**src/rtl/fifo_rd_stream_if.sv**
```systemverilog
// Bundle of the FIFO pop side, the output stream and the flush/status signals.
// master = the adapter itself; slave = whatever surrounds it.
interface fifo_rd_stream_if #(
  parameter int WIDTH = 8
);
  logic             fifoEmpty;
  logic [WIDTH-1:0] fifoData;
  logic             fifoRdEn;
  logic             outValid;
  logic             outReady;
  logic [WIDTH-1:0] outData;
  logic             flush;
  logic             flushDone;
  logic [15:0]      wordCount;

  modport master (
    input  fifoEmpty, fifoData, outReady, flush,
    output fifoRdEn, outValid, outData, flushDone, wordCount
  );

  modport slave (
    output fifoEmpty, fifoData, outReady, flush,
    input  fifoRdEn, outValid, outData, flushDone, wordCount
  );
endinterface

```
**src/rtl/fifo_rd_stream.sv**
```systemverilog
// FIFO pop interface -> valid/ready stream adapter with a 3-entry skid buffer and flush.
// Define FIFO_RD_CNT_EN to build the accepted-word counter; otherwise wordCount is tied to 0.
module fifo_rd_stream #(
  parameter int WIDTH = 8
) (
  input logic                clk,
  input logic                rst,
  fifo_rd_stream_if.master   bus
);

  typedef enum logic [1:0] {
    RUN   = 2'd0,
    FLUSH = 2'd1,
    DONE  = 2'd2
  } state_t;

  state_t           state;
  logic [WIDTH-1:0] mem [3];
  logic [1:0]       rdPtr;
  logic [1:0]       wrPtr;
  logic [1:0]       cnt;
  logic             inFlight;
  logic             popEn;
  logic             handshake;

  function automatic logic [1:0] nextPtr(input logic [1:0] ptr);
    return (ptr == 2'd2) ? 2'd0 : ptr + 2'd1;
  endfunction

  // Pops depend only on registered state and fifoEmpty, never on outReady.
  // NOTE: every signal written in always_comb gets a default first so no latch is inferred.
  always_comb begin
    popEn = 1'b0;
    if (!rst && !bus.fifoEmpty) begin
      case (state)
        RUN:     popEn = ({1'b0, cnt} + {2'b00, inFlight}) < 3'd3;
        FLUSH:   popEn = 1'b1;
        default: popEn = 1'b0;
      endcase
    end
  end

  assign bus.fifoRdEn  = popEn;
  assign bus.outValid  = (cnt != 2'd0) && (state == RUN);
  assign bus.outData   = mem[rdPtr];
  assign bus.flushDone = (state == DONE);
  assign handshake     = bus.outValid && bus.outReady;

  // NOTE: state registers use non-blocking assignments so every flop samples pre-edge values.
  always_ff @(posedge clk) begin
    if (rst) begin
      state    <= RUN;
      rdPtr    <= 2'd0;
      wrPtr    <= 2'd0;
      cnt      <= 2'd0;
      inFlight <= 1'b0;
      // NOTE: the buffer is reset too because outData must read 0 out of reset; it is only 3 words.
      for (int i = 0; i < 3; i++) mem[i] <= '0;
    end else begin
      inFlight <= popEn;
      case (state)
        RUN: begin
          if (bus.flush) begin
            state <= FLUSH;
            rdPtr <= 2'd0;
            wrPtr <= 2'd0;
            cnt   <= 2'd0;
          end else begin
            if (inFlight) begin
              mem[wrPtr] <= bus.fifoData;
              wrPtr      <= nextPtr(wrPtr);
            end
            if (handshake) rdPtr <= nextPtr(rdPtr);
            case ({inFlight, handshake})
              2'b10:   cnt <= cnt + 2'd1;
              2'b01:   cnt <= cnt - 2'd1;
              default: cnt <= cnt;
            endcase
          end
        end
        // Returning words are dropped; leave once nothing is queued or in flight.
        FLUSH:   if (bus.fifoEmpty && !inFlight) state <= DONE;
        DONE:    state <= RUN;
        default: state <= RUN;
      endcase
    end
  end

`ifdef FIFO_RD_CNT_EN
  logic [15:0] wordCountQ;

  always_ff @(posedge clk) begin
    if (rst)                            wordCountQ <= 16'd0;
    else if (state == RUN && bus.flush) wordCountQ <= 16'd0;
    else if (handshake)                 wordCountQ <= wordCountQ + 16'd1;
  end

  assign bus.wordCount = wordCountQ;
`else
  assign bus.wordCount = 16'd0;
`endif

endmodule

```
**src/flat_wrapper.sv**
```systemverilog
// flat-port wrapper written by rule: the top's interface ports become plain ports
module fifo_rd_stream_flat 
#(
  parameter int WIDTH = 8
)
  (clk, rst, bus_fifoEmpty, bus_fifoData, bus_outReady, bus_flush, bus_fifoRdEn, bus_outValid, bus_outData, bus_flushDone, bus_wordCount);
  fifo_rd_stream_if #(.WIDTH(WIDTH)) bus_i ();
  input logic clk;
  input logic rst;
  input wire logic [$bits(bus_i.fifoEmpty)-1:0] bus_fifoEmpty;
  input wire logic [$bits(bus_i.fifoData)-1:0] bus_fifoData;
  input wire logic [$bits(bus_i.outReady)-1:0] bus_outReady;
  input wire logic [$bits(bus_i.flush)-1:0] bus_flush;
  output wire logic [$bits(bus_i.fifoRdEn)-1:0] bus_fifoRdEn;
  output wire logic [$bits(bus_i.outValid)-1:0] bus_outValid;
  output wire logic [$bits(bus_i.outData)-1:0] bus_outData;
  output wire logic [$bits(bus_i.flushDone)-1:0] bus_flushDone;
  output wire logic [$bits(bus_i.wordCount)-1:0] bus_wordCount;
  assign bus_i.fifoEmpty = bus_fifoEmpty;
  assign bus_i.fifoData = bus_fifoData;
  assign bus_i.outReady = bus_outReady;
  assign bus_i.flush = bus_flush;
  assign bus_fifoRdEn = bus_i.fifoRdEn;
  assign bus_outValid = bus_i.outValid;
  assign bus_outData = bus_i.outData;
  assign bus_flushDone = bus_i.flushDone;
  assign bus_wordCount = bus_i.wordCount;
  fifo_rd_stream #(.WIDTH(WIDTH)) u_core (.clk(clk), .rst(rst), .bus(bus_i));
endmodule
```
**config.mk**
```make
export PLATFORM = asap7
export DESIGN_NAME = fifo_rd_stream_flat
export DESIGN_NICKNAME = d
export VERILOG_FILES = /design/src/rtl/fifo_rd_stream_if.sv /design/src/rtl/fifo_rd_stream.sv /design/src/flat_wrapper.sv
export SDC_FILE = /design/constraint.sdc
export NUM_CORES = 1
export LEC_CHECK = 0
export ABC_AREA = 1
export BUFFER_PORTS_ARGS = -buffer_cell BUFx2_ASAP7_75t_R
export CAP_MARGIN = 20
export CELL_PAD_IN_SITES_DETAIL_PLACEMENT = 0
export CELL_PAD_IN_SITES_GLOBAL_PLACEMENT = 2
export CORE_MARGIN = 1
export CORE_UTILIZATION = 40
export CORNER = BC
export DETAILED_ROUTE_END_ITERATION = 6
export GPL_TIMING_DRIVEN = 0
export PLACE_DENSITY = 0.82
export SETUP_SLACK_MARGIN = 15.0
export SLEW_MARGIN = 20
export SYNTH_ARGS = -nofsm -noshare
export SYNTH_HDL_FRONTEND = slang
export SYNTH_SLANG_ARGS = --single-unit
```
**constraint.sdc**
```tcl
# times in ps, capacitances in fF
create_clock -name clk -period 390 [get_ports clk]
set_input_delay 19.5 -clock clk [delete_from_list [all_inputs] [get_ports clk]]
set_output_delay 19.5 -clock clk [all_outputs]
set_load 2 [all_outputs]
```
# Word-level counts from Yosys, hierarchy flattened
# Memories as Yosys holds them, arrays and structs flattened. A register that Yosys moved wholly into a read port is not among the register bits.
# Index checks and enable logic that the tools add are counted.
# W data, S select, Z words.
[op_classes] add_sub_neg=5 n_mul=0 div_mod_pow=0 order_cmp=1 n_eq_ne=8 shift=0 mux=25 bitwise=0 n_reduce_logical=17
[ops] cell="$mux W2" count=12
[ops] cell="$mux W1" count=9
[ops] cell="$eq A2 B2 Y1 const B" count=4
[ops] cell="$mux W8" count=1
[ops] cell="$pmux W2 S2" count=2
[ops] cell="$reduce_and A2 Y1" count=4
[ops] cell="$reduce_or A8 Y1" count=1
[ops] cell="$add A2 B1 Y2 const B" count=3
[ops] cell="$reduce_bool A2 Y1" count=3
[ops] cell="$eq A2 B1 Y1 const B" count=2
[ops] cell="$logic_and A1 B1 Y1" count=4
[ops] cell="$add A2 B1 Y3" count=1
[ops] cell="$logic_not A1 Y1" count=3
[ops] cell="$lt A3 B2 Y1 const B" count=1
[ops] cell="$reduce_bool A3 Y1" count=1
[ops] cell="$logic_not A2 Y1" count=1
[ops] cell="$ne A2 B1 Y1 const B" count=1
[ops] cell="$ne A2 B2 Y1 const B" count=1
[ops] cell="$pmux W1 S2" count=1
[ops] cell="$sub A2 B1 Y2 const B" count=1
[totals] regBits=9 latch_bits=0 ram_bits=24 rom_bits=0 input_bits=13 out_inout_bits=27 elab_cells=62 n_memories=1
[memory_table] memory="u_core.mem" depth=3 width=8 rd=1 rd_ports_with_merged_regs=1 wr=3 line="fifo_rd_stream.sv:18" text="logic [WIDTH-1:0] mem [3];"

# Depth between registers and ports, before layout
# Gate-level depths: netlist of run 1.
[logic_depth] word_depth=7 mapped_depth=8 ltp_nobuf=7

# Worst setup path before layout of run 1
# No wires, ideal clock.
[synth_path] path_kind="flip-flop to flip-flop" start="register u_core.inFlight" end="memory u_core.mem[2][0]" setup_ps=12.2 t_arrival_ps=161.4 required_time_ps=377.8 path_slack_ps=216.4 stages_incl_launch_ff=7 path_buffers=1 period_less_slack_ps=173.6 cell_sequence="DFFHQNx1 > INVx1 > AND3x4 > AND3x4 > BUFx12f > NAND2x2 > OAI22x1"
[synth_rtl] item="start, declared" line="fifo_rd_stream.sv:22" text="logic inFlight;"
[synth_rtl] item="start signal, assigned" line="fifo_rd_stream.sv:60" text="inFlight <= popEn;"
[synth_rtl] item="end, declared" line="fifo_rd_stream.sv:18"

==> results by group, run 1 <==
Yosys
  • Synthesized area per cell: 0.1346 µm²
  • Syn Std Cell Area: 31.36 µm²
  • Largest cells by area after synthesis: DFFHQNx1 (40%), OAI22x1 (11%), AO21x1 (8.4%)
  • Leading area contributor after synthesis: DFFHQNx1
  • Cells after synthesis: 233
  • Post-synthesis register bit count: 43
  • Netlist cell types: 27
  • Sequential fraction of the synthesis area: 0.3998
  • Synth top area share: 0.3998
  • YS warnings: 1

Timing
  • Clock skew: 3.374 ps
  • Slew @ Worst Pin: 49.91 ps
  • WHS: 5.326 ps
  • Final hold viol count: 0
  • Max Freq: 4299 MHz
  • Final Critical Period: 232.6 ps
  • Setup repair after global routing missed its margin: no
  • Final setup viols: 0
  • Final Slew Violations: 0
  • TNS Setup: 0 ps
  • Slew margin rel.: 0.8440
  • Final period utilization: 0.5964

GRT
  • Pin count of the biggest net entering global routing: 15
  • Total track usage: 0.06230
  • Vias in the first global route: 1954
  • Grt ovf: 0
  • Global-route wire length before repair: 936 µm

Route
  • Avg WL per Cell: 1.657 µm
  • Post-route DRC: 0
  • Antenna-violating nets left: 0
  • WL M2: 260 µm
  • M3 routed WL: 274 µm
  • Final WL: 585 µm
  • DR top layer: M5
  • First-pass DRT Iterations: 2
  • Post-DR vias/cell: 5.938
  • Initial drt markers: 37
  • Via count: 2096
  • WL M4: 27 µm

Floorplan
  • Die height: 10.85 µm
  • Core Region: 76.05 µm²
  • IO Count: 40
  • Row count: 32
  • DIE AREA: 117.8 µm²
  • Initial core utilization: 0.4124
  • DIE WIDTH: 10.85 µm

Clock network
  • CTS clk-pin slew, worst paths: 31 ps
  • Worst-Skew Late Latency: 41 ps
  • Root Driver: BUFx2
  • Clock sink count: 43
  • CTS Buf Count: 5
  • CTS tree: built
  • Clock buffer depth: 2
  • H-tree Lvls: 2

Place
  • GP Congestion: 0.5034
  • Dpl hpwl: 420.6 µm
  • IO Port Bufs: 22
  • DP Cell Count: 334

Pwr
  • Worst IR Drop VDD: 2.505 mV
  • Total power: 0.3649 mW
  • Leakage power: 21.55 nW
  • Pwr dens: 9845 nW/µm²

Layout
  • Post-Layout Cell Count: 353
  • Net count, final: 301
  • Number of inserted diodes: 0
  • Ratio of cells with drive above 1 in the final layout: 0.3218
  • Area Growth Syn to Fin: 18.18%
  • Fin util: 0.4873

Critical path
  • Critical Path Start Type: register
  • CP max FO: 10
  • CP Data Required Time: 371 ps
  • Setup crit end kind: primary output
  • Setup CP Type: register to primary output
  • Worst EP arrival: 213 ps

Min path
  • HP Class: input pin to register

Status
  • Outcome: complete, no violations

Job
  • Maxcap violations: 0
worst max-delay path, cell delays in order, from the launching register on:
cell and delay, ps:
DFFHQNx1 59, INVx1 32, BUFx2 32, AO21x1 21
OAI21x1 10, BUFx2 17
routing by layer:
metal	track usage	vias to the layer above
M1	-	872
M2	0.1459	1122
M3	0.1168	75
M4	0.01772	27
M5	0.02396	0
M6	0	0
M7	0	-
cell usage in the layout, fill, tap and decap left out, types with 2 or more instances in the layout:
master / synthesis / final
INVx1: 27 / 27
OA21x2: 3 / 3
AO21x1: 30 / 30
NAND2x1: 5 / 5
NOR2x1: 7 / 7
DFFHQNx1: 43 / 43
AOI21x1: 21 / 21
NAND2x2: 3 / 3
AND4x1: 2 / 2
NAND3x1: 2 / 2
AND3x1: 6 / 6
AND3x4: 2 / 2
OAI21x1: 11 / 11
AND2x4: 2 / 2
AND2x2: 10 / 10
BUFx2: 24 / 62
XOR2x2: 2 / 2
TIELOx1: 1 / 16
OAI22x1: 24 / 24
registers in the layout (all words and copies together), names as in the netlist, named ones only:
name,cells
u_core.state,2
u_core.inFlight,1
u_core.mem,32
u_core.rdPtr,2
u_core.wrPtr,2
u_core.cnt,2
path summary, 6_finish.rpt:
path | slack [ps] | end | from | cells past startpoint
worst max register to register | 196 | u_core.mem[2][5]$_SDFFCE_PN0P_ | u_core.inFlight$_SDFF_PP0_ | 6
worst min register to register | 37 | u_core.mem[1][1]$_SDFFCE_PN0P_ | u_core.mem[1][1]$_SDFFCE_PN0P_ | 1
worst min-delay path | 5 | u_core.state[1]$_SDFFE_PP0P_ | bus_fifoEmpty | 3
worst max-delay path | 157 | bus_outData[4] | register | 5
power breakdown:
| part | leakage, nW | internal (mW) | switching (mW) | total (mW) |
|---|---|---|---|---|
| sequential | 7.06 | 0.172 | 0.00549 | 0.178 |
| combinational | 13.9 | 0.0403 | 0.0491 | 0.0894 |
| clock | 0.576 | 0.0388 | 0.0590 | 0.0978 |
| total | 21.5 | 0.251 | 0.114 | 0.365 |
kinds of logic after synthesis:
family,after synthesis,share of synthesized area
buf+inv,54,0.1083
simple gates,41,0.1399
compound gates,91,0.3352
other cells,1,0.001395
flops,43,0.3998
xor+xnor,3,0.01534
area by class of cell:
cell class	count	area, µm²
plain buffers	26	2.158
clock buffers	6	0.5978
repair buffers	33	2.406
inverters	28	1.239
fillers	433	38.99
well taps	64	1.866
clock inverters	2	0.1750
multi-input cells	135	15.38
tie cells	16	0.6998
flip-flops and latches	43	12.54
synthesized netlist by cell type, drive strengths merged:
cell / n
OAI22: 24
OAI21: 11
BUF: 26
DFFHQN: 43
AND3: 8
AO31: 1
AND5: 1
NOR3: 1
NAND3: 2
AND4: 2
AND2: 12
NAND2: 8
TIELO: 1
OA21: 3
XNOR2: 1
XOR2: 2
OA211: 1
AO21: 30
INV: 28
AOI21: 21
NOR2: 7
repair_timing:
action                                 in CTS  in global routing
endpoints found under the hold margin      37                  0
setup buffers                               0                  0
hold buffers                               11                  0
resized for setup                           0                  0
stage by stage:
| step | worst slack (ps) | cell area, µm² |
|---|---|---|
| after floorplan | 216.4 | 32.02 |
| after global placement | 198.9 | 35.49 |
| after detailed placement | 198.9 | 35.49 |
| after CTS | 155.0 | 37.06 |
| after global routing | 146.5 | 37.06 |
| final | 157.4 | 37.06 |
Note: power is estimated with default switching activity, not from simulation.
==> inputs of run 2 (changes only) <==
--- a/config.mk
+++ b/config.mk
@@ -11,11 +11,11 @@
 export CELL_PAD_IN_SITES_DETAIL_PLACEMENT = 0
 export CELL_PAD_IN_SITES_GLOBAL_PLACEMENT = 2
 export CORE_MARGIN = 1
-export CORE_UTILIZATION = 40
+export CORE_UTILIZATION = 33
 export CORNER = BC
 export DETAILED_ROUTE_END_ITERATION = 6
 export GPL_TIMING_DRIVEN = 0
-export PLACE_DENSITY = 0.82
+export PLACE_DENSITY = 0.72
 export SETUP_SLACK_MARGIN = 15.0
 export SLEW_MARGIN = 20
 export SYNTH_ARGS = -nofsm -noshare
==> constraint.sdc (replaced) <==
# times in ps, capacitances in fF
create_clock -name clk -period 196 [get_ports clk]
set_input_delay 9.8 -clock clk [delete_from_list [all_inputs] [get_ports clk]]
set_output_delay 9.8 -clock clk [all_outputs]
set_load 2 [all_outputs]
==> results by group, run 2 (synthesis results as in run 1) <==
Pwr
  • Power share of the combinational group: 0.261 (+0.016)
  • Leakage power: 24.75 nW (+15%)
  • Worst IR Drop VDD: 5.333 mV (+110%)
  • Switching power share of the total: 0.2945 (-0.01671)
  • Sequential power share: 0.439 (-0.048)
  • Clock power share: 0.300 (+0.032)
  • Cell Int Power: 0.5667 mW (+130%)
  • Sw power: 0.2366 mW (+110%)
  • Pwr dens: 20020 nW/µm² (+100%)

Floorplan
  • DIE AREA: 138.0 µm² (+17%)
  • Core Region: 91.85 µm² (+21%)
  • IO Count: 40 (unchanged)
  • Initial core utilization: 0.3414 (-0.07096)
  • DIE WIDTH: 11.75 µm (+8.2%)
  • Die height: 11.75 µm (+8.2%)
  • Row count: 35 (+9.4%)

Route
  • Via count: 2224 (+6.1%)
  • WL M4: 44 µm (+63%)
  • Post-DR vias/cell: 5.792 (-2.5%)
  • Final WL: 623 µm (+6.5%)
  • Avg WL per Cell: 1.622 µm (-2.1%)
  • Initial drt markers: 28 (-24%)
  • Post-route DRC: 0 (unchanged)
  • WL M2: 273 µm (+5.0%)
  • Antenna-violating nets left: 0 (unchanged)
  • First-pass DRT Iterations: 4 (+2)
  • M3 routed WL: 284 µm (+3.6%)

Layout
  • Number of inserted diodes: 0 (unchanged)
  • Fin util: 0.4368 (-0.05052)
  • Commonest non-fill, non-tap cell in the layout: BUFx2
  • Area Growth Syn to Fin: 27.94%
  • Ratio of cells with drive above 1 in the final layout: 0.3917 (+0.06992)
  • Net count, final: 326 (+8.3%)
  • Largest Register: u_core.mem
  • Most frequent cells in the layout: BUFx2 (60), DFFHQNx1 (41), AO21x1 (30), INVx1 (24), OAI22x1 (24)
  • Largest register FFs: 32 (unchanged)

Critical path
  • Setup crit end kind: primary output
  • Setup CP Type: register to primary output
  • Worst EP arrival: 173 ps (-40 ps)
  • Critical Path Start Type: register
  • CP Data Required Time: 186 ps (-184 ps)
  • CP max FO: 4 (-6)

Clock network
  • CTS tree: built
  • H-tree Lvls: 2 (unchanged)
  • Clock buffer depth: 2 (unchanged)
  • Clock sink count: 43 (unchanged)
  • CTS clk-pin slew, worst paths: 32 ps (about the same)
  • Root Driver: BUFx2
  • CTS Buf Count: 5 (unchanged)
  • Worst-Skew Late Latency: 42 ps (about the same)

Timing
  • Slew @ Worst Pin: 50.21 ps (+0.2930 ps)
  • Final Critical Period: 182.8 ps
  • Final setup viols: 0 (unchanged)
  • Final Slew Violations: 0 (unchanged)
  • Final hold viol count: 0 (unchanged)
  • Slew margin rel.: 0.8431 (-0.0009160)
  • Final period utilization: 0.9325
  • Max Freq: 5472 MHz
  • Setup repair after global routing missed its margin: yes
  • TNS Setup: 0 ps (unchanged)
  • Clock skew: 3.978 ps (+0.6048 ps)

Status
  • Outcome: complete, no violations

GRT
  • Vias in the first global route: 2036 (+4.2%)
  • Global-route wire length before repair: 992 µm (+6.0%)
  • Total track usage: 0.05709 (-0.005206)
  • Pin count of the biggest net entering global routing: 15 (unchanged)
  • Grt ovf: 0 (unchanged)

Min path
  • HP Class: input pin to register

Place
  • GP Congestion: 0.5139 (+2.1%)
  • IO Port Bufs: 22 (unchanged)
  • Dpl hpwl: 430.8 µm (+2.4%)

Job
  • Maxcap violations: 0 (unchanged)
==> run 2: changes by cell type in the layout (fill, tap and decap cells not counted), sizes merged <==
cell  previous run  this run
BUF             65        91
INV             30        29
==> run 2: timing repair <==
action | in CTS | in global routing
hold buffers | 22 | 0
gates resized for setup | 22 | 2
hold endpoints to repair | 37 | 0
pin swaps | 1 | 1
setup endpoints to repair | 40 | 29
setup buffers | 12 | 2
==> run 2: worst paths after layout <==
check             slack (ps)  cells past startpoint                        endpoint                      startpoint
hold / removal             6                      4    u_core.state[1]$_SDFFE_PP0P_                   bus_fifoEmpty
hold reg to reg           37                      1  u_core.mem[2][6]$_SDFFCE_PN0P_  u_core.mem[2][6]$_SDFFCE_PN0P_
setup / recovery          13                      5                  bus_outData[3]                        register
setup reg to reg          20                      8      u_core.mem[3][4]$_DFFE_PP_    u_core.state[1]$_SDFFE_PP0P_
==> run 2: metrics by stage <==
step / setup WS (ps) / hold WS [ps] / instances / total power [mW] / instance area (µm²)
floorplan: 22.40 / 16.18 / 248 / 0.5076 / 32.02
CTS: 12.52 / 5.976 / 382 / 0.8044 / 39.92
global placement: 3.511 / 24.07 / 340 / 0.5416 / 35.66
detailed placement: 4.915 / 24.15 / 340 / 0.5413 / 35.66
global route: 7.057 / 6.191 / 384 / 0.8240 / 40.12
finish: 13.24 / 6.342 / 384 / 0.8033 / 40.12
==> run 2: routing by layer <==
metal	track usage	part of all wire	vias to the layer above
M3	0.1093	0.46	92
M7	0	0	-
M5	0.01694	0.032	0
M1	-	-	922
M6	0	0	0
M4	0.01988	0.071	23
M2	0.1331	0.44	1187
==> run 2: area by class of cell <==
| class | instances | area [µm²] |
|---|---|---|
| tie cells | 16 | 0.6998 |
| inverters | 28 | 1.312 |
| flip-flops and latches | 43 | 12.57 |
| clock buffers | 7 | 0.9185 |
| fillers | 490 | 51.73 |
| clock inverters | 1 | 0.1021 |
| plain buffers | 26 | 2.377 |
| multi-input cells | 135 | 15.38 |
| repair buffers | 58 | 4.724 |
| well taps | 70 | 2.041 |
==> run 2: power by group through the flow <==
stage | Combinational [mW] | Sequential (mW) | Clock, mW
after global placement | 0.175 | 0.367 | 0
after detailed placement | 0.175 | 0.367 | 0
after global routing | 0.219 | 0.354 | 0.251
final | 0.209 | 0.353 | 0.241
after floorplan | 0.142 | 0.365 | 0
after CTS | 0.208 | 0.353 | 0.244
==> run 2: worst max-delay path, stage by stage (launching register included) <==
cell	delay, ps
DFFHQNx2	56
BUFx3	20
AO21x1	15
AO21x1	18
OAI21x1	6
BUFx3	14
==> inputs of run 3 (changes only) <==
--- a/config.mk
+++ b/config.mk
@@ -10,6 +10,7 @@
 export CAP_MARGIN = 20
 export CELL_PAD_IN_SITES_DETAIL_PLACEMENT = 0
 export CELL_PAD_IN_SITES_GLOBAL_PLACEMENT = 2
+export CORE_ASPECT_RATIO = 1.5
 export CORE_MARGIN = 1
 export CORE_UTILIZATION = 33
 export CORNER = BC
==> results by group, run 3 (synthesis results as in run 1) <==
Timing
  • Fin worst setup slack: 14.31 ps (+1.069 ps)
  • Slew @ Worst Pin: 49.46 ps (-0.7408 ps)
  • TNS Setup: 0 ps (unchanged)
  • Final setup viols: 0 (unchanged)
  • Final period utilization: 0.9270 (-0.005455)
  • Final Critical Period: 181.7 ps (-1.069 ps)
  • Clock skew: 2.596 ps (-1.382 ps)
  • WHS: 0.7562 ps (-5.585 ps)
  • Final hold viol count: 0 (unchanged)
  • Max Freq: 5504 MHz (+0.59%)
  • Setup repair after global routing missed its margin: yes
  • Final Slew Violations: 0 (unchanged)
  • Slew margin rel.: 0.8454 (+0.002315)

Floorplan
  • DIE WIDTH: 9.959 µm (-15%)
  • Die height: 13.94 µm (+19%)
  • Initial core utilization: 0.3426 (+0.001197)
  • Row count: 43 (+23%)
  • Core Region: 91.53 µm² (-0.35%)
  • DIE AREA: 138.8 µm² (+0.58%)
  • IO Count: 40 (unchanged)

Critical path
  • Critical Path Start Type: register
  • Setup crit end kind: primary output
  • Setup CP Type: register to primary output
  • WP depth: 5 (unchanged)
  • CP max stage cell: DFFHQNx2
  • CP Cell Sequence: BUFx3, AO21x1, AO21x1, OAI21x1, BUFx2
  • Register-to-Register Path Depth: 8 (unchanged)
  • Worst EP arrival: 172 ps (about the same)
  • CP bufs+invs: 2 (unchanged)
  • CP max FO: 4 (unchanged)
  • Max stage delay on crit path: 54 ps (-2 ps)
  • CP Data Required Time: 186 ps (about the same)
  • Most used cell, CP: AO21x1
  • CP top delay family: flip-flops

Route
  • WL M4: 26 µm (-41%)
  • WL M2: 231 µm (-15%)
  • First-pass DRT Iterations: 3 (-1)
  • Post-route DRC: 0 (unchanged)
  • Via count: 2180 (-2.0%)
  • Post-DR vias/cell: 5.423 (-6.4%)
  • Avg WL per Cell: 1.525 µm (-6.0%)
  • M3 routed WL: 329 µm (+16%)
  • Final WL: 613 µm (-1.6%)
  • Antenna-violating nets left: 0 (unchanged)
  • Initial drt markers: 15 (-46%)

Clock network
  • CTS clk-pin slew, worst paths: 18 ps (-14 ps)
  • H-tree Lvls: 2 (unchanged)
  • Clock sink count: 43 (unchanged)
  • Clock buffer depth: 2 (unchanged)
  • CTS Buf Count: 5 (unchanged)
  • Worst-Skew Late Latency: 43 ps (about the same)
  • Root Driver: BUFx4
  • CTS tree: built

Layout
  • Area Growth Syn to Fin: 29.19%
  • Fin util: 0.4427 (+0.005832)
  • Most frequent cells in the layout: BUFx2 (60), DFFHQNx1 (41), AO21x1 (30), INVx1 (24), OAI22x1 (24)
  • Commonest non-fill, non-tap cell in the layout: BUFx2
  • Ratio of cells with drive above 1 in the final layout: 0.3956 (+0.003850)
  • Largest register FFs: 32 (unchanged)
  • Largest Register: u_core.mem
  • Number of inserted diodes: 0 (unchanged)
  • Net count, final: 328 (+0.61%)

Place
  • Pre-CTS setup slack: 3.184 ps (-1.731 ps)
  • GP Congestion: 0.5290 (+2.9%)
  • Dpl hpwl: 445.1 µm (+3.3%)
  • IO Port Bufs: 22 (unchanged)

GRT
  • Vias in the first global route: 2069 (+1.6%)
  • Pin count of the biggest net entering global routing: 14 (-1)
  • Global-route wire length before repair: 974 µm (-1.8%)
  • Total track usage: 0.05588 (-0.001207)
  • Grt ovf: 0 (unchanged)

Pwr
  • Clock power share: 0.283 (-0.017)
  • Switching power share of the total: 0.2886 (-0.005978)
  • Total power: 0.7851 mW (-2.3%)
  • Sw power: 0.2265 mW (-4.3%)
  • Sequential power share: 0.449 (+0.010)
  • Power share of the combinational group: 0.268 (+0.007)
  • Cell Int Power: 0.5585 mW (-1.4%)
  • Pwr dens: 19380 nW/µm² (-3.2%)
  • Leakage power: 24.66 nW (-0.37%)
  • Worst IR Drop VDD: 5.513 mV (+3.4%)

Job
  • Maxcap violations: 0 (unchanged)

Status
  • Outcome: complete, no violations

Min path
  • Hold Path Depth: 4 (unchanged)
  • HP Class: input pin to register
## run 3: what timing repair did
item,4_1_cts,5_1_grt
hold endpoints to repair,37,0
gates resized for setup,15,4
endpoints found under the setup margin,40,24
setup buffers,12,5
cloned,0,0
pin swaps,1,2
hold buffers,21,0
## run 3: layer usage
layer,GRT usage,vias up,part of all wire
M1,-,926,-
M4,0.01535,36,0.042
M5,0.02102,0,0.042
M7,0,-,0
M2,0.1101,1154,0.38
M6,0,0,0
M3,0.1229,64,0.54
## run 3: area by class of cell
cell class / count / area, µm²
clock buffer: 7 / 0.8602
multi-input combinational: 135 / 15.38
fill: 553 / 51.02
tie: 16 / 0.6998
tap: 86 / 2.508
buffer: 26 / 2.347
clock inverter: 1 / 0.07290
timing repair buffer: 60 / 4.768
inverter: 28 / 1.312
sequential: 43 / 12.57
## run 3: power by group through the flow
stage	logic [mW]	clock network, mW	registers [mW]
6_report	0.210	0.222	0.353
5_1_grt	0.222	0.235	0.353
2_1_floorplan	0.142	0	0.365
3_5_place_dp	0.175	0	0.367
3_3_place_gp	0.175	0	0.367
4_1_cts	0.204	0.227	0.353
## run 3: worst paths after layout
check	endpoint	startpoint	slack, ps
worst min register to register	u_core.mem[2][6]$_SDFFCE_PN0P_	u_core.mem[2][6]$_SDFFCE_PN0P_	36
worst max register to register	u_core.mem[3][5]$_DFFE_PP_	u_core.state[1]$_SDFFE_PP0P_	21
worst max-delay path	bus_outData[2]	register	14
worst min-delay path	u_core.rdPtr[1]$_SDFFE_PP0P_	rst	0.8
## run 3: tightest hold or removal path: cells and delay by family
family	cells	cell delay [ps]
buffers and inverters	2	26
AOI/OAI and AO/OA	2	19
## run 3: per-stage QoR
stage	cells	area, µm²
6_report	402	40.52
4_1_cts	397	40.01
3_5_place_dp	356	36.13
2_1_floorplan	248	32.02
3_3_place_gp	356	36.13
5_1_grt	402	40.52
